## config.mk

```make
export PLATFORM = asap7
export DESIGN_NAME = control_unit
export DESIGN_NICKNAME = d
export VERILOG_FILES = /design/src/rtl/control_unit.sv
export SDC_FILE = /design/constraint.sdc
export NUM_CORES = 1
export LEC_CHECK = 0
export BUFFER_PORTS_ARGS = -buffer_cell BUFx2_ASAP7_75t_R
export CAP_MARGIN = 20
export CORE_ASPECT_RATIO = 1.4
export CORE_UTILIZATION = 39
export CORNER = TC
export DETAILED_ROUTE_END_ITERATION = 10
export GPL_ROUTABILITY_DRIVEN = 0
export GPL_TIMING_DRIVEN = 0
export HOLD_SLACK_MARGIN = 15.0
export PLACE_DENSITY = 0.73
export SLEW_MARGIN = 20
export SYNTH_ARGS = -nofsm -noshare
export SYNTH_HDL_FRONTEND = slang
export SYNTH_SLANG_ARGS = --single-unit
```

## constraint.sdc

```tcl
# times in ps, capacitances in fF
create_clock -name clk_i -period 645 [get_ports clk_i]
set_input_delay 32.25 -clock clk_i [delete_from_list [all_inputs] [get_ports clk_i]]
set_output_delay 32.25 -clock clk_i [all_outputs]
set_load 2 [all_outputs]
```

## src/rtl/control_unit.sv

```systemverilog
// Multicycle control FSM for the 16-bit processor: fetches from instruction
// memory, decodes, and sequences register file, data memory and ALU.
module control_unit #(
  parameter int BITS = 16
) (
  input  logic            clk_i,
  input  logic            reset_i,
  input  logic [BITS-1:0] ir_data_i,
  input  logic            rp_zero_i,
  output logic [7:0]      pc_addr_o,
  output logic [7:0]      d_addr_o,
  output logic            d_wr_o,
  output logic [3:0]      rf_w_addr_o,
  output logic            rf_wr_o,
  output logic [3:0]      rf_rp_addr_o,
  output logic [3:0]      rf_rq_addr_o,
  output logic [1:0]      rf_wr_sel_o,
  output logic [7:0]      imm_o,
  output logic [2:0]      alu_sel_o,
  output logic            halted_o,
  output logic [3:0]      state_o
);

  typedef enum logic [3:0] {
    S_INIT   = 4'd0,
    S_FETCH  = 4'd1,
    S_DECODE = 4'd2,
    S_LOAD_A = 4'd3,
    S_LOAD_B = 4'd4,
    S_STORE  = 4'd5,
    S_ALU_EX = 4'd6,
    S_LDI    = 4'd7,
    S_JZ     = 4'd8,
    S_HALT   = 4'd9
  } state_e;

  localparam logic [3:0] OP_NOOP  = 4'h0;
  localparam logic [3:0] OP_LOAD  = 4'h1;
  localparam logic [3:0] OP_STORE = 4'h2;
  localparam logic [3:0] OP_ADD   = 4'h3;
  localparam logic [3:0] OP_SUB   = 4'h4;
  localparam logic [3:0] OP_XOR   = 4'h5;
  localparam logic [3:0] OP_OR    = 4'h6;
  localparam logic [3:0] OP_AND   = 4'h7;
  localparam logic [3:0] OP_INC   = 4'h8;
  localparam logic [3:0] OP_MOV   = 4'h9;
  localparam logic [3:0] OP_LDI   = 4'hA;
  localparam logic [3:0] OP_JZ    = 4'hB;
  localparam logic [3:0] OP_HALT  = 4'hF;

  localparam logic [1:0] WSEL_ALU  = 2'd0;
  localparam logic [1:0] WSEL_DMEM = 2'd1;
  localparam logic [1:0] WSEL_IMM  = 2'd2;

  localparam logic [2:0] ALU_ZERO = 3'd0;
  localparam logic [2:0] ALU_ADD  = 3'd1;
  localparam logic [2:0] ALU_SUB  = 3'd2;
  localparam logic [2:0] ALU_PASS = 3'd3;
  localparam logic [2:0] ALU_XOR  = 3'd4;
  localparam logic [2:0] ALU_OR   = 3'd5;
  localparam logic [2:0] ALU_AND  = 3'd6;
  localparam logic [2:0] ALU_INC  = 3'd7;

  state_e          state_q, state_d;
  logic [7:0]      pc_q, pc_d;
  logic [BITS-1:0] ir_q, ir_d;

  logic [3:0] op, ra, rb, rc;
  logic [7:0] addr;

  assign op   = ir_q[15:12];
  assign ra   = ir_q[11:8];
  assign rb   = ir_q[7:4];
  assign rc   = ir_q[3:0];
  assign addr = ir_q[7:0];

  always_ff @(posedge clk_i) begin
    if (reset_i) begin
      state_q <= S_INIT;
      pc_q    <= 8'h00;
      ir_q    <= '0;
    end else begin
      state_q <= state_d;
      pc_q    <= pc_d;
      ir_q    <= ir_d;
    end
  end

  // Next state, PC and IR. A taken JZ overwrites the increment made in FETCH.
  always_comb begin
    state_d = state_q;
    pc_d    = pc_q;
    ir_d    = ir_q;
    case (state_q)
      S_INIT:   state_d = S_FETCH;
      S_FETCH: begin
        ir_d    = ir_data_i;
        pc_d    = pc_q + 8'd1;
        state_d = S_DECODE;
      end
      S_DECODE: begin
        case (op)
          OP_LOAD:  state_d = S_LOAD_A;
          OP_STORE: state_d = S_STORE;
          OP_ADD, OP_SUB, OP_XOR, OP_OR, OP_AND, OP_INC, OP_MOV:
                    state_d = S_ALU_EX;
          OP_LDI:   state_d = S_LDI;
          OP_JZ:    state_d = S_JZ;
          OP_HALT:  state_d = S_HALT;
          default:  state_d = S_FETCH;
        endcase
      end
      S_LOAD_A: state_d = S_LOAD_B;
      S_LOAD_B: state_d = S_FETCH;
      S_STORE:  state_d = S_FETCH;
      S_ALU_EX: state_d = S_FETCH;
      S_LDI:    state_d = S_FETCH;
      S_JZ: begin
        if (rp_zero_i) pc_d = addr;
        state_d = S_FETCH;
      end
      S_HALT:   state_d = S_HALT;
      default:  state_d = S_INIT;
    endcase
  end

  logic       d_wr, rf_wr;
  logic [7:0] d_addr;
  logic [3:0] rf_w_addr, rf_rp_addr, rf_rq_addr;
  logic [1:0] rf_wr_sel;
  logic [2:0] alu_sel;

  // Moore outputs; every field not used by the current state drives zero.
  always_comb begin
    d_wr       = 1'b0;
    rf_wr      = 1'b0;
    d_addr     = 8'h00;
    rf_w_addr  = 4'h0;
    rf_rp_addr = 4'h0;
    rf_rq_addr = 4'h0;
    rf_wr_sel  = WSEL_ALU;
    alu_sel    = ALU_ZERO;
    case (state_q)
      S_LOAD_A: d_addr = addr;
      S_LOAD_B: begin
        d_addr    = addr;
        rf_w_addr = ra;
        rf_wr_sel = WSEL_DMEM;
        rf_wr     = 1'b1;
      end
      S_STORE: begin
        d_addr     = addr;
        rf_rp_addr = ra;
        d_wr       = 1'b1;
      end
      S_ALU_EX: begin
        rf_rp_addr = rb;
        rf_rq_addr = rc;
        rf_w_addr  = ra;
        rf_wr_sel  = WSEL_ALU;
        rf_wr      = 1'b1;
        case (op)
          OP_ADD:  alu_sel = ALU_ADD;
          OP_SUB:  alu_sel = ALU_SUB;
          OP_XOR:  alu_sel = ALU_XOR;
          OP_OR:   alu_sel = ALU_OR;
          OP_AND:  alu_sel = ALU_AND;
          OP_INC:  alu_sel = ALU_INC;
          OP_MOV:  alu_sel = ALU_PASS;
          default: alu_sel = ALU_ZERO;
        endcase
      end
      S_LDI: begin
        rf_w_addr = ra;
        rf_wr_sel = WSEL_IMM;
        rf_wr     = 1'b1;
      end
      S_JZ:    rf_rp_addr = ra;
      default: ;
    endcase
  end

  // Reset kills the strobes immediately so an interrupted instruction never writes.
  assign d_wr_o       = d_wr & ~reset_i;
  assign rf_wr_o      = rf_wr & ~reset_i;
  assign d_addr_o     = d_addr;
  assign rf_w_addr_o  = rf_w_addr;
  assign rf_rp_addr_o = rf_rp_addr;
  assign rf_rq_addr_o = rf_rq_addr;
  assign rf_wr_sel_o  = rf_wr_sel;
  assign alu_sel_o    = alu_sel;
  assign pc_addr_o    = pc_q;
  assign imm_o        = ir_q[7:0];
  assign halted_o     = (state_q == S_HALT);
  assign state_o      = state_q;

endmodule

```

== Word level (Yosys, flattened, before mapping) ==
Memory sizes are Yosys's and may differ from the RTL's. A register that Yosys moved wholly into a read port is not among the register bits.
Index checks and enable logic that the tools add are counted.

* Memories kept: 1
* Input port bits: 19
* Register bits: 28
* Output and inout bits: 48
* ROM bits: 64

{| class="wikitable"
|+ Memory list
! memory !! words !! bits a word !! rd ports !! clocked after memory_dff !! wr ports !! line !! text
|-
| (name not given) || 16 || 4 || 1 || 1 || 0 || 102 || <nowiki>case (op)</nowiki>
|}

* Muxes and demuxes: 14
* Eq/ne operators: 17
* Bitwise operators: 3
* Reductions and logical operators: 7
* Add/subtract/negate cells: 1

{| class="wikitable"
|+ Operators with widths
! kind !! number
|-
| $eq 4x3->1 const B || 8
|-
| $pmux 3 s7 || 1
|-
| $pmux 4 s5 || 1
|-
| $eq 4x4->1 const B || 4
|-
| $mux 4 || 4
|-
| $mux 8 || 2
|-
| $pmux 8 s2 || 1
|-
| $eq 4x2->1 const B || 3
|-
| $add 8x1->8 const B || 1
|-
| $pmux 4 s2 || 1
|-
| $reduce_or 3->1 || 2
|-
| $reduce_or 6->1 || 1
|-
| $eq 4x1->1 const B || 1
|-
| $logic_not 4->1 || 1
|-
| $pmux 2 s2 || 1
|-
| $mux 3 || 1
|-
| $and 1x1->1 || 2
|-
| $mux 1 || 2
|-
| $ne 2x2->1 const B || 1
|-
| $reduce_and 2->1 || 1
|-
| $reduce_bool 2->1 || 1
|-
| $reduce_or 2->1 || 1
|-
| $not 1->1 || 1
|}

== Depth between registers and ports, before layout ==
Gate-level depths: netlist of the first run.

* Word-level depth: 4
* Depth in mapped cells: 7
* Mapped depth without buffers: 5

== Least setup slack after synthesis of the first run ==
Ideal clock, no wire load.

* Path type: register to register
* Start: register state_q[2], in the netlist state_o[2]
* End: register ir_q[6]
* Data arrival time: 250.1 ps
* Library setup time: 6.8 ps
* Stages on the path, launching flop included: 7
* Slack: 388.2 ps
* Cells stage by stage: DFFHQNx1 NAND2x1 OR3x1 BUFx3 BUFx3 OR2x2 OA211x2

* Longest elaborated chain between the ends: 1

{| class="wikitable"
|+ RTL lines
! what !! line !! text
|-
| start: declaration || 64 || <nowiki>state_e state_q, state_d;</nowiki>
|-
| start signal: assignment || 83 || <nowiki>state_q <= state_d;</nowiki>
|-
| $eq 4x1->1 || 94 || <nowiki>case (state_q)</nowiki>
|-
| end signal: assignment || 85 || <nowiki>ir_q <= ir_d;</nowiki>
|-
| end: declaration || 66 || <nowiki>logic [BITS-1:0] ir_q, ir_d;</nowiki>
|}

Every way passes these cells.
A chain may end at the register's enable or synchronous reset.

== Worst setup path after layout of the first run ==
* Start: register state_q[1], in the netlist state_o[1]
* End: output port d_addr_o[5]

* Longest elaborated chain between the ends: 3

{| class="wikitable"
|+ RTL lines
! what !! line !! text
|-
| $eq 4x3->1 or $eq 4x2->1 (tied branches) || 143 || <nowiki>case (state_q)</nowiki>
|-
| $reduce_or 3->1 (no source line) (*) || -- ||
|-
| $mux 8 (*) || 143 ||
|-
| end: declaration || 11 || <nowiki>output logic [7:0] d_addr_o,</nowiki>
|}

Every way passes the cells marked *; elsewhere a longest branch is shown, timed or not.

==> results of run 1 <==
per-stage QoR:
stage	setup WS, ps	utilization	power [W]
after floorplan	388	-	0.000107
after global placement	365	0.499	0.000117
after detailed placement	364	0.499	0.000117
after CTS	303	0.511	0.000149
after global routing	290	0.511	0.000154
final	302	0.511	0.000148
cell usage after synthesis (2+ instances only):
library cell | instances | area share
DFFHQNx1 | 32 | 0.32
AO21x1 | 20 | 0.060
OA21x2 | 8 | 0.028
OR3x1 | 14 | 0.042
OR5x1 | 3 | 0.012
OR4x1 | 6 | 0.021
INVx2 | 2 | 0.0040
OAI21x1 | 4 | 0.016
OR2x2 | 11 | 0.033
AND4x1 | 9 | 0.032
AND2x2 | 9 | 0.027
BUFx2 | 19 | 0.048
AO32x1 | 4 | 0.016
BUFx3 | 5 | 0.015
OAI22x1 | 4 | 0.020
OA211x2 | 16 | 0.064
BUFx6f | 2 | 0.010
INVx1 | 32 | 0.048
NAND2x1 | 13 | 0.039
AOI21x1 | 3 | 0.012
AND3x1 | 16 | 0.048
NOR2x1 | 10 | 0.030
worst register-to-register path, stage delays in order, from the launching register on:
cell and delay [ps]:
DFFHQNx1 71, NAND2x1 36, OR3x1 47, BUFx3 33, BUFx3 31, OR2x2 28, OA211x2 34
timing repair:
item	4_1_cts	5_1_grt
hold endpoints to repair	4	0
hold buffers	4	0
endpoints found under the setup margin	0	0
logic make-up after synthesis:
family | share of synthesized area
buffers and inverters | 0.138
AOI/OAI and AO/OA | 0.239
xor gates and xnor gates | 0.0110
and+or+nand+nor | 0.292
DFF | 0.321
path summary, 6_finish.rpt:
path,from,endpoint,cells past startpoint
min,ir_data_i[9],ir_q[9]$_SDFFE_PP0P_,3
max,state_o[1]$_SDFF_PP0_,d_addr_o[5],6
min reg2reg,flip-flop,state_o[2]$_SDFF_PP0_,2
max reg2reg,state_o[2]$_SDFF_PP0_,ir_q[6]$_SDFFE_PP0P_,6
metal layers:
layer / track usage / wire (µm) / vias up
M6: 0 / 0 / 0
M4: 0.0204 / 46 / 56
M1: - / - / 1018
M5: 0.0327 / 46 / 0
M2: 0.145 / 227 / 1335
M7: 0 / 0 / -
M3: 0.164 / 376 / 159
cell type report:
| type | instances | area [µm²] | share of cell area |
|---|---|---|---|
| multi-input cells | 158 | 15.7 | 0.426 |
| flip-flops and latches | 32 | 9.33 | 0.253 |
| repair buffers | 70 | 5.10 | 0.138 |
| plain buffers | 28 | 2.49 | 0.0675 |
| well taps | 74 | 2.16 | 0.0584 |
| inverters | 34 | 1.52 | 0.0410 |
| clock buffers | 7 | 0.598 | 0.0162 |
placed cells by master (no fill, tap or decap):
cell	n
BUFx2	94
INVx1	32
DFFHQNx1	32
AO21x1	20
OA211x2	16
AND3x1	16
OR3x1	14
NAND2x1	13
OR2x2	11
NOR2x1	10
AND4x1	9
AND2x2	9
OA21x2	8
OR4x1	6
BUFx3	5
OAI22x1	4
OAI21x1	4
AO32x1	4
OR5x1	3
AOI21x1	3
BUFx6f	2
INVx2	2
BUFx4f	2
XNOR2x2	1
BUFx5	1
XOR2x2	1
BUFx12f	1
AND3x2	1
AOI221x1	1
OA22x2	1
AND5x1	1
AO33x2	1
AO221x1	1
report_power, final:
part	internal (W)	switching [W]
sequential	0.0000665	0.00000436
combinational	0.0000217	0.0000224
clock	0.0000135	0.0000199
==> impl_metrics.env, run 1 <==
export IMPL_outcome="finished, final reports clean"
export IMPL_cts_buffers=5
export IMPL_synth_area_per_cell_um2=0.115
export IMPL_critPathCaptureType="primary output"
export IMPL_grt_pass1_wl_mm=1.09
export IMPL_finalSetupViolCount=0
export IMPL_path_cells="BUFx2 > INVx1 > AND3x1 > AO21x1 > AND3x1 > BUFx2"
export IMPL_period_minus_slack_ps=343
export IMPL_yosys_warnings=1
export IMPL_cp_max_fo=10
export IMPL_synth_seq_cells=32
export IMPL_critPathArrivalTime_ps=311
export IMPL_ant_nets=0
export IMPL_max_vdd_ir_drop_mv=1.01
export IMPL_grt_ovfl_total=0
export IMPL_postCtsResizedCells=0
export IMPL_worstSetupPathType="flip-flop to primary output"
export IMPL_holdWs_ps=24.5
export IMPL_cp_required_ps=613
export IMPL_wl_per_cell_um=1.73
export IMPL_die_area_um2=114
export IMPL_firstDrtPassIters=3
export IMPL_h_tree_depth=2
export IMPL_routed_wl_um=696
export IMPL_p_per_area_mw_per_mm2=4020
export IMPL_via_per_inst=6.37
export IMPL_cpLargestDelayFamily="buffers and inverters"
export IMPL_cts_tree="done"
export IMPL_vias=2568
export IMPL_route_detailed_drc=0
export IMPL_drtIter0Drc=71
export IMPL_grt_max_degree=11
export IMPL_clk_pin_slew_ps=32
export IMPL_clock_latency_ps=52
export IMPL_clkSinkCount=32
export IMPL_die_height_um=12.2
export IMPL_min_delay_path_class="primary input to flip-flop"
export IMPL_maxCapViolations=0
export IMPL_skew_ps=4.16
export IMPL_rows=37
export IMPL_drive_gt1_frac=0.474
export IMPL_die_w_um=9.30
export IMPL_relSlewSlack=0.793
export IMPL_diodes=0
export IMPL_layout_nets=348
export IMPL_crit_path_top_delay_cell="DFFHQNx1"
export IMPL_ys_flop_type="DFFHQNx1"
export IMPL_pin_count=67
export IMPL_tightestPinTransition_ps=66.2
export IMPL_synthCells=252
export IMPL_drv_slew=0
export IMPL_dp_cells=392
export IMPL_areaGrowthSynthToFinish_pct=27.0
export IMPL_syn_area_um2=29.1
export IMPL_grtUsageTotal=0.0749
export IMPL_dpl_instance_area_um2=36.1
export IMPL_nFillCells=415
export IMPL_hold_viol=0
export IMPL_rrSetupSlack_ps=365
export IMPL_final_area_um2=36.9
export IMPL_final_cells=403
export IMPL_hpwl_um=548
export IMPL_clockBufferDepth=2
export IMPL_root_buffer="BUFx2"
export IMPL_timing_fmax_mhz=2910
export IMPL_synth_seq_area_share=0.321
export IMPL_grt_pass1_vias=2394
export IMPL_ys_types=32
export IMPL_crit_path_start_kind="flip-flop"
export IMPL_cts_setup_buffers=0
export IMPL_syn_num_nets=271
export IMPL_fin_crit_sh=0.532
export IMPL_rsz0062_at_grt="no"
export IMPL_portBuffers=66
export IMPL_synthArstFlopShare=0
export IMPL_p_leak_nw=35.8
export IMPL_critPathBufInv=3
export IMPL_max_stage_delay_ps=63
export IMPL_core_um2=72.3
export IMPL_tns_ps=0
export IMPL_start_util=0.402
Power figures use the tool's default switching activity.
==> inputs of run 2 (changes only) <==
--- a/config.mk
+++ b/config.mk
@@ -5,6 +5,7 @@
 export SDC_FILE = /design/constraint.sdc
 export NUM_CORES = 1
 export LEC_CHECK = 0
+export ABC_AREA = 1
 export BUFFER_PORTS_ARGS = -buffer_cell BUFx2_ASAP7_75t_R
 export CAP_MARGIN = 20
 export CORE_ASPECT_RATIO = 1.4
==> constraint.sdc (replaced) <==
# times in ps, capacitances in fF
create_clock -name clk_i -period 320 [get_ports clk_i]
set_input_delay 16 -clock clk_i [delete_from_list [all_inputs] [get_ports clk_i]]
set_output_delay 16 -clock clk_i [all_outputs]
set_load 2 [all_outputs]
==> run 2 against run 1 <==
Critical path depth increased by 2. Sequential power increased by 130%. Wire length decreased by 9.9%. Cell count increased by 4.7%. Synthesized cell count decreased by 4.4%. Utilization increased by 4.0 points. Setup slack got worse by 290 ps. Clock power increased by 100%.
==> impl_metrics.env, run 2 <==
export IMPL_outcome="finished, final reports clean"
export IMPL_final_common_cell="BUFx2"
export IMPL_firstDrtPassIters=3
export IMPL_yosysMostFrequentCell="INVx1"
export IMPL_wl_m3_um=331
export IMPL_synth_seq_cells=32
export IMPL_yosys_top_cells_count="INVx1 (39), DFFHQNx1 (32), OA21x2 (31)"
export IMPL_h_tree_depth=2
export IMPL_core_um2=69.3
export IMPL_clkSinkCount=32
export IMPL_portBuffers=65
export IMPL_pin_count=67
export IMPL_p_leak_nw=37.2
export IMPL_diodes=0
export IMPL_hold_viol=0
export IMPL_holdPathEnd="ir_q[1]$_SDFFE_PP0P_"
export IMPL_finalSetupViolCount=0
export IMPL_yosys_warnings=1
export IMPL_relSlewSlack=0.670
export IMPL_crit_path_top_delay_cell="DFFHQNx1"
export IMPL_grtUsageTotal=0.0707
export IMPL_wl_m4_um=39
export IMPL_r2r_start="state_o[1]$_SDFF_PP0_"
export IMPL_dpl_instance_area_um2=34.9
export IMPL_cts_tree="done"
export IMPL_path_cells="INVx4 > NOR2x2 > AND2x4 > AOI21x1 > INVx4 > OAI21x1 > NOR2x1 > NOR2x2"
export IMPL_max_stage_delay_ps=79
export IMPL_synth_top_area_share=0.332
export IMPL_yosysTopAreaCell="DFFHQNx1"
export IMPL_syn_area_um2=28.1
export IMPL_timing_fmax_mhz=3240
export IMPL_clockBufferDepth=2
export IMPL_fin_ws_ps=11.4
export IMPL_cts_buffers=5
export IMPL_clk_pin_slew_ps=31
export IMPL_synthCells=241
export IMPL_layout_nets=368
export IMPL_cp_max_fo=9
export IMPL_die_w_um=9.17
export IMPL_place_ws_ps=10.7
export IMPL_cp_required_ps=360
export IMPL_hold_depth=4
export IMPL_max_vdd_ir_drop_mv=2.04
export IMPL_vias=2320
export IMPL_clock_latency_ps=51
export IMPL_hpwl_um=500
export IMPL_rows=36
export IMPL_wl_m2_um=219
export IMPL_crit_path_start_kind="flip-flop"
export IMPL_via_per_inst=5.50
export IMPL_synth_area_per_cell_um2=0.117
export IMPL_syn_num_nets=260
export IMPL_holdWs_ps=16.8
export IMPL_critPathArrivalTime_ps=349
export IMPL_worstSetupPathType="flip-flop to flip-flop"
export IMPL_reg2regPathDepth=8
export IMPL_rrSetupSlack_ps=11
export IMPL_synthArstFlopShare=0
export IMPL_drtIter0Drc=19
export IMPL_rsz0062_at_grt="no"
export IMPL_tightestPinTransition_ps=106
export IMPL_wl_per_cell_um=1.49
export IMPL_period_minus_slack_ps=309
export IMPL_holdCritStartpoint="ir_data_i[1]"
export IMPL_ys_types=27
export IMPL_grt_pass1_vias=2347
export IMPL_skew_ps=4.33
export IMPL_grt_max_degree=11
export IMPL_ant_nets=0
export IMPL_cts_setup_buffers=0
export IMPL_routed_wl_um=627
export IMPL_synth_seq_area_share=0.332
export IMPL_fin_crit_sh=0.965
export IMPL_ys_flop_type="DFFHQNx1"
export IMPL_die_height_um=12.0
export IMPL_root_buffer="BUFx2"
export IMPL_synth_area_leaders="DFFHQNx1 (33%), OA21x2 (11%), OAI21x1 (6.6%)"
export IMPL_rr_endpoint="pc_addr_o[6]$_SDFFE_PP0P_"
export IMPL_final_cell_mix="BUFx2 (123), INVx1 (39), OA21x2 (31), DFFHQNx1 (31), AND2x2 (20)"
export IMPL_maxCapViolations=0
export IMPL_tns_ps=0
export IMPL_p_per_area_mw_per_mm2=9590
export IMPL_areaGrowthSynthToFinish_pct=36.0
export IMPL_critPathCaptureType="flip-flop"
export IMPL_drive_gt1_frac=0.546
export IMPL_start_util=0.406
export IMPL_drv_slew=0
export IMPL_die_area_um2=110
export IMPL_route_detailed_drc=0
export IMPL_grt_ovfl_total=0
export IMPL_final_area_um2=38.2
export IMPL_min_delay_path_class="primary input to flip-flop"
export IMPL_grt_pass1_wl_mm=1.02
## run 2: kinds of logic after synthesis
kind of cell,Yosys count,synth area share
DFF,32,0.332
xor gates and xnor gates,1,0.00571
and+or+nand+nor,74,0.251
buffers and inverters,58,0.111
AOI/OAI and AO/OA,76,0.300
## run 2: cell type report
type	instances	area, µm²
clock buffer	8	0.627
buffer	15	1.09
inverter	43	2.03
sequential	32	9.35
tap	72	2.10
fill	385	31.1
multi-input combinational	151	15.7
timing repair buffer	101	7.36
## run 2: worst max-delay path by stage
stage,startpoint,end,slack [ps],cells after the start
6_report,state_o[1]$_SDFF_PP0_,pc_addr_o[6]$_SDFFE_PP0P_,11,8
3_3_place_gp,state_o[1]$_SDFF_PP0_,pc_addr_o[6]$_SDFFE_PP0P_,13,8
2_1_floorplan,state_o[1]$_SDFF_PP0_,pc_addr_o[6]$_SDFFE_PP0P_,35,8
5_1_grt,state_o[0]$_SDFF_PP0_,rf_rp_addr_o[0],2,6
3_5_place_dp,state_o[1]$_SDFF_PP0_,pc_addr_o[6]$_SDFFE_PP0P_,11,8
4_1_cts,state_o[3]$_SDFF_PP0_,d_addr_o[0],2,6
## run 2: stage by stage
stage | util | total power (W) | std cells
6_report | 0.552 | 0.000367 | 422
5_1_grt | 0.552 | 0.000379 | 422
4_1_cts | 0.548 | 0.000367 | 419
3_5_place_dp | 0.504 | 0.000298 | 378
3_3_place_gp | 0.504 | 0.000297 | 378
2_1_floorplan | - | 0.000269 | 241
## run 2: layer usage
metal / global-route usage / up-vias / part of all wire
M5: 0.0308 / 0 / 0.061
M2: 0.126 / 1189 / 0.35
M3: 0.160 / 101 / 0.53
M6: 0 / 0 / 0
M1: - / 986 / -
M7: 0 / - / 0
M4: 0.0244 / 44 / 0.062
## run 2: timing repair
item | CTS | global route
setup endpoints to repair | 0 | 10
resized for setup | 0 | 2
endpoints found under the hold margin | 23 | 3
hold buffers | 33 | 3
## run 2: worst max-delay path: cells and delay by family, from the launching register on
| family | cells | cell delay [ps] |
|---|---|---|
| compound gates | 2 | 77 |
| buf+inv | 2 | 48 |
| flops | 1 | 79 |
| simple gates | 4 | 91 |
## run 2: report_power, final
part	switching (W)	internal [W]	leakage, nW	total (W)
clock network	0.0000395	0.0000276	0.614	0.0000672
logic	0.0000762	0.0000628	29.4	0.000139
registers	0.0000127	0.000148	7.20	0.000160
==> inputs of run 3 (changes only) <==
==> constraint.sdc (replaced) <==
# times in ps, capacitances in fF
create_clock -name clk_i -period 320 [get_ports clk_i]
set_input_delay 16 -clock clk_i [delete_from_list [all_inputs] [get_ports clk_i]]
set_output_delay 16 -clock clk_i [all_outputs]
set_load 1 [all_outputs]
==> run 3 against run 2 <==
Setup slack lost 1.6 ps. Clock skew is essentially flat. Largest cell class unchanged. Global-route usage is the same. Sequential power is essentially flat. Critical path depth is the same. Worst hold slack gained 0.082 ps. Via count is essentially flat.
==> impl_metrics.env, run 3 (synthesis gave the netlist of run 2 again) <==
export IMPL_outcome="finished, final reports clean"
export IMPL_tns_ps=0
export IMPL_wl_m2_um=218
export IMPL_crit_path_top_delay_cell="DFFHQNx1"
export IMPL_clkSinkCount=32
export IMPL_via_per_inst=5.49
export IMPL_route_detailed_drc=0
export IMPL_cts_tree="done"
export IMPL_max_stage_delay_ps=79
export IMPL_grtUsageTotal=0.0707
export IMPL_die_area_um2=110
export IMPL_holdPathEnd="ir_q[1]$_SDFFE_PP0P_"
export IMPL_final_cell_mix="BUFx2 (123), INVx1 (39), DFFHQNx1 (32)"
export IMPL_diodes=0
export IMPL_rows=36
export IMPL_areaGrowthSynthToFinish_pct=36.0
export IMPL_hold_viol=0
export IMPL_wl_m3_um=330
export IMPL_period_minus_slack_ps=310
export IMPL_rr_endpoint="pc_addr_o[6]$_SDFFE_PP0P_"
export IMPL_wl_m4_um=39
export IMPL_drv_slew=0
export IMPL_hold_depth=4
export IMPL_maxCapViolations=0
export IMPL_skew_ps=4.30
export IMPL_firstDrtPassIters=3
export IMPL_ant_nets=0
export IMPL_p_per_area_mw_per_mm2=9470
export IMPL_crit_path_start_kind="flip-flop"
export IMPL_r2r_start="state_o[1]$_SDFF_PP0_"
export IMPL_cp_max_fo=9
export IMPL_fin_crit_sh=0.969
export IMPL_wl_per_cell_um=1.49
export IMPL_root_buffer="BUFx2"
export IMPL_clock_latency_ps=51
export IMPL_reg2regPathDepth=8
export IMPL_drive_gt1_frac=0.543
export IMPL_path_cells="INVx4 > NOR2x2 > AND2x4 > AOI21x1 > INVx4 > OAI21x1 > NOR2x1 > NOR2x2"
export IMPL_cts_setup_buffers=0
export IMPL_clk_pin_slew_ps=31
export IMPL_die_w_um=9.17
export IMPL_relSlewSlack=0.670
export IMPL_clockBufferDepth=2
export IMPL_grt_pass1_vias=2347
export IMPL_rsz0062_at_grt="no"
export IMPL_grt_max_degree=11
export IMPL_cp_required_ps=360
export IMPL_start_util=0.406
export IMPL_drtIter0Drc=18
export IMPL_portBuffers=65
export IMPL_timing_fmax_mhz=3220
export IMPL_pin_count=67
export IMPL_p_leak_nw=37.1
export IMPL_tightestPinTransition_ps=106
export IMPL_final_common_cell="BUFx2"
export IMPL_critPathCaptureType="flip-flop"
export IMPL_routed_wl_um=627
export IMPL_layout_nets=368
export IMPL_min_delay_path_class="primary input to flip-flop"
export IMPL_worstSetupPathType="flip-flop to flip-flop"
export IMPL_power_total_w=0.000362
export IMPL_h_tree_depth=2
export IMPL_cts_buffers=5
export IMPL_finalSetupViolCount=0
export IMPL_final_util=0.551
export IMPL_critPathArrivalTime_ps=350
export IMPL_max_vdd_ir_drop_mv=2.02
export IMPL_grt_ovfl_total=0
export IMPL_hpwl_um=500
export IMPL_die_height_um=12.0
export IMPL_rrSetupSlack_ps=10
export IMPL_grt_pass1_wl_mm=1.02
export IMPL_holdCritStartpoint="ir_data_i[1]"
export IMPL_core_um2=69.3
export IMPL_vias=2318
-- run 3: what timing repair did --
item                                   in CTS  in global routing
setup endpoints to repair                   0                  8
endpoints found under the hold margin      23                  3
gates resized for setup                     0                  1
hold buffers                               33                  3
-- run 3: area by class of cell --
cell class	count	area, µm²
fillers	386	31.1
multi-input cells	151	15.7
flip-flops and latches	32	9.33
repair buffers	101	7.36
well taps	72	2.10
inverters	43	2.03
plain buffers	15	1.09
clock buffers	8	0.627
-- run 3: worst max-delay path by stage --
stage	from	slack (ps)	cells after the start	end
floorplan	state_o[0]$_SDFF_PP0_	37	8	pc_addr_o[6]$_SDFFE_PP0P_
global route	state_o[0]$_SDFF_PP0_	0.8	6	rf_rp_addr_o[0]
detailed placement	state_o[1]$_SDFF_PP0_	11	8	pc_addr_o[6]$_SDFFE_PP0P_
finish	state_o[1]$_SDFF_PP0_	10	8	pc_addr_o[6]$_SDFFE_PP0P_
CTS	state_o[3]$_SDFF_PP0_	4	6	d_addr_o[0]
global placement	state_o[1]$_SDFF_PP0_	13	8	pc_addr_o[6]$_SDFFE_PP0P_
-- run 3: report_power, final --
group | switching (W) | total [W] | internal [W]
registers | 0.0000127 | 0.000160 | 0.000148
logic | 0.0000718 | 0.000134 | 0.0000626
clock network | 0.0000395 | 0.0000671 | 0.0000276
-- run 3: layer usage --
metal | share of wire | track usage
M2 | 0.35 | 0.126
M3 | 0.53 | 0.160
M4 | 0.062 | 0.0244
M5 | 0.061 | 0.0308
M6 | 0 | 0
M7 | 0 | 0
-- run 3: worst max-delay path, delay by kind of cell (launching register included) --
kind	cells	cell delay [ps]
and+or+nand+nor	4	92
AOI/OAI and AO/OA	2	77
buffers and inverters	2	48
DFF	1	79
-- run 3: stage by stage --
step	setup WS [ps]	std cells	instance area, µm²	hold WS [ps]
after global placement	13.0	378	34.9	43.4
after detailed placement	10.7	378	34.9	43.7
after global routing	0.763	422	38.2	15.0
after CTS	3.75	419	38.0	16.5
final	9.79	422	38.2	16.9
after floorplan	37.2	241	28.1	26.8
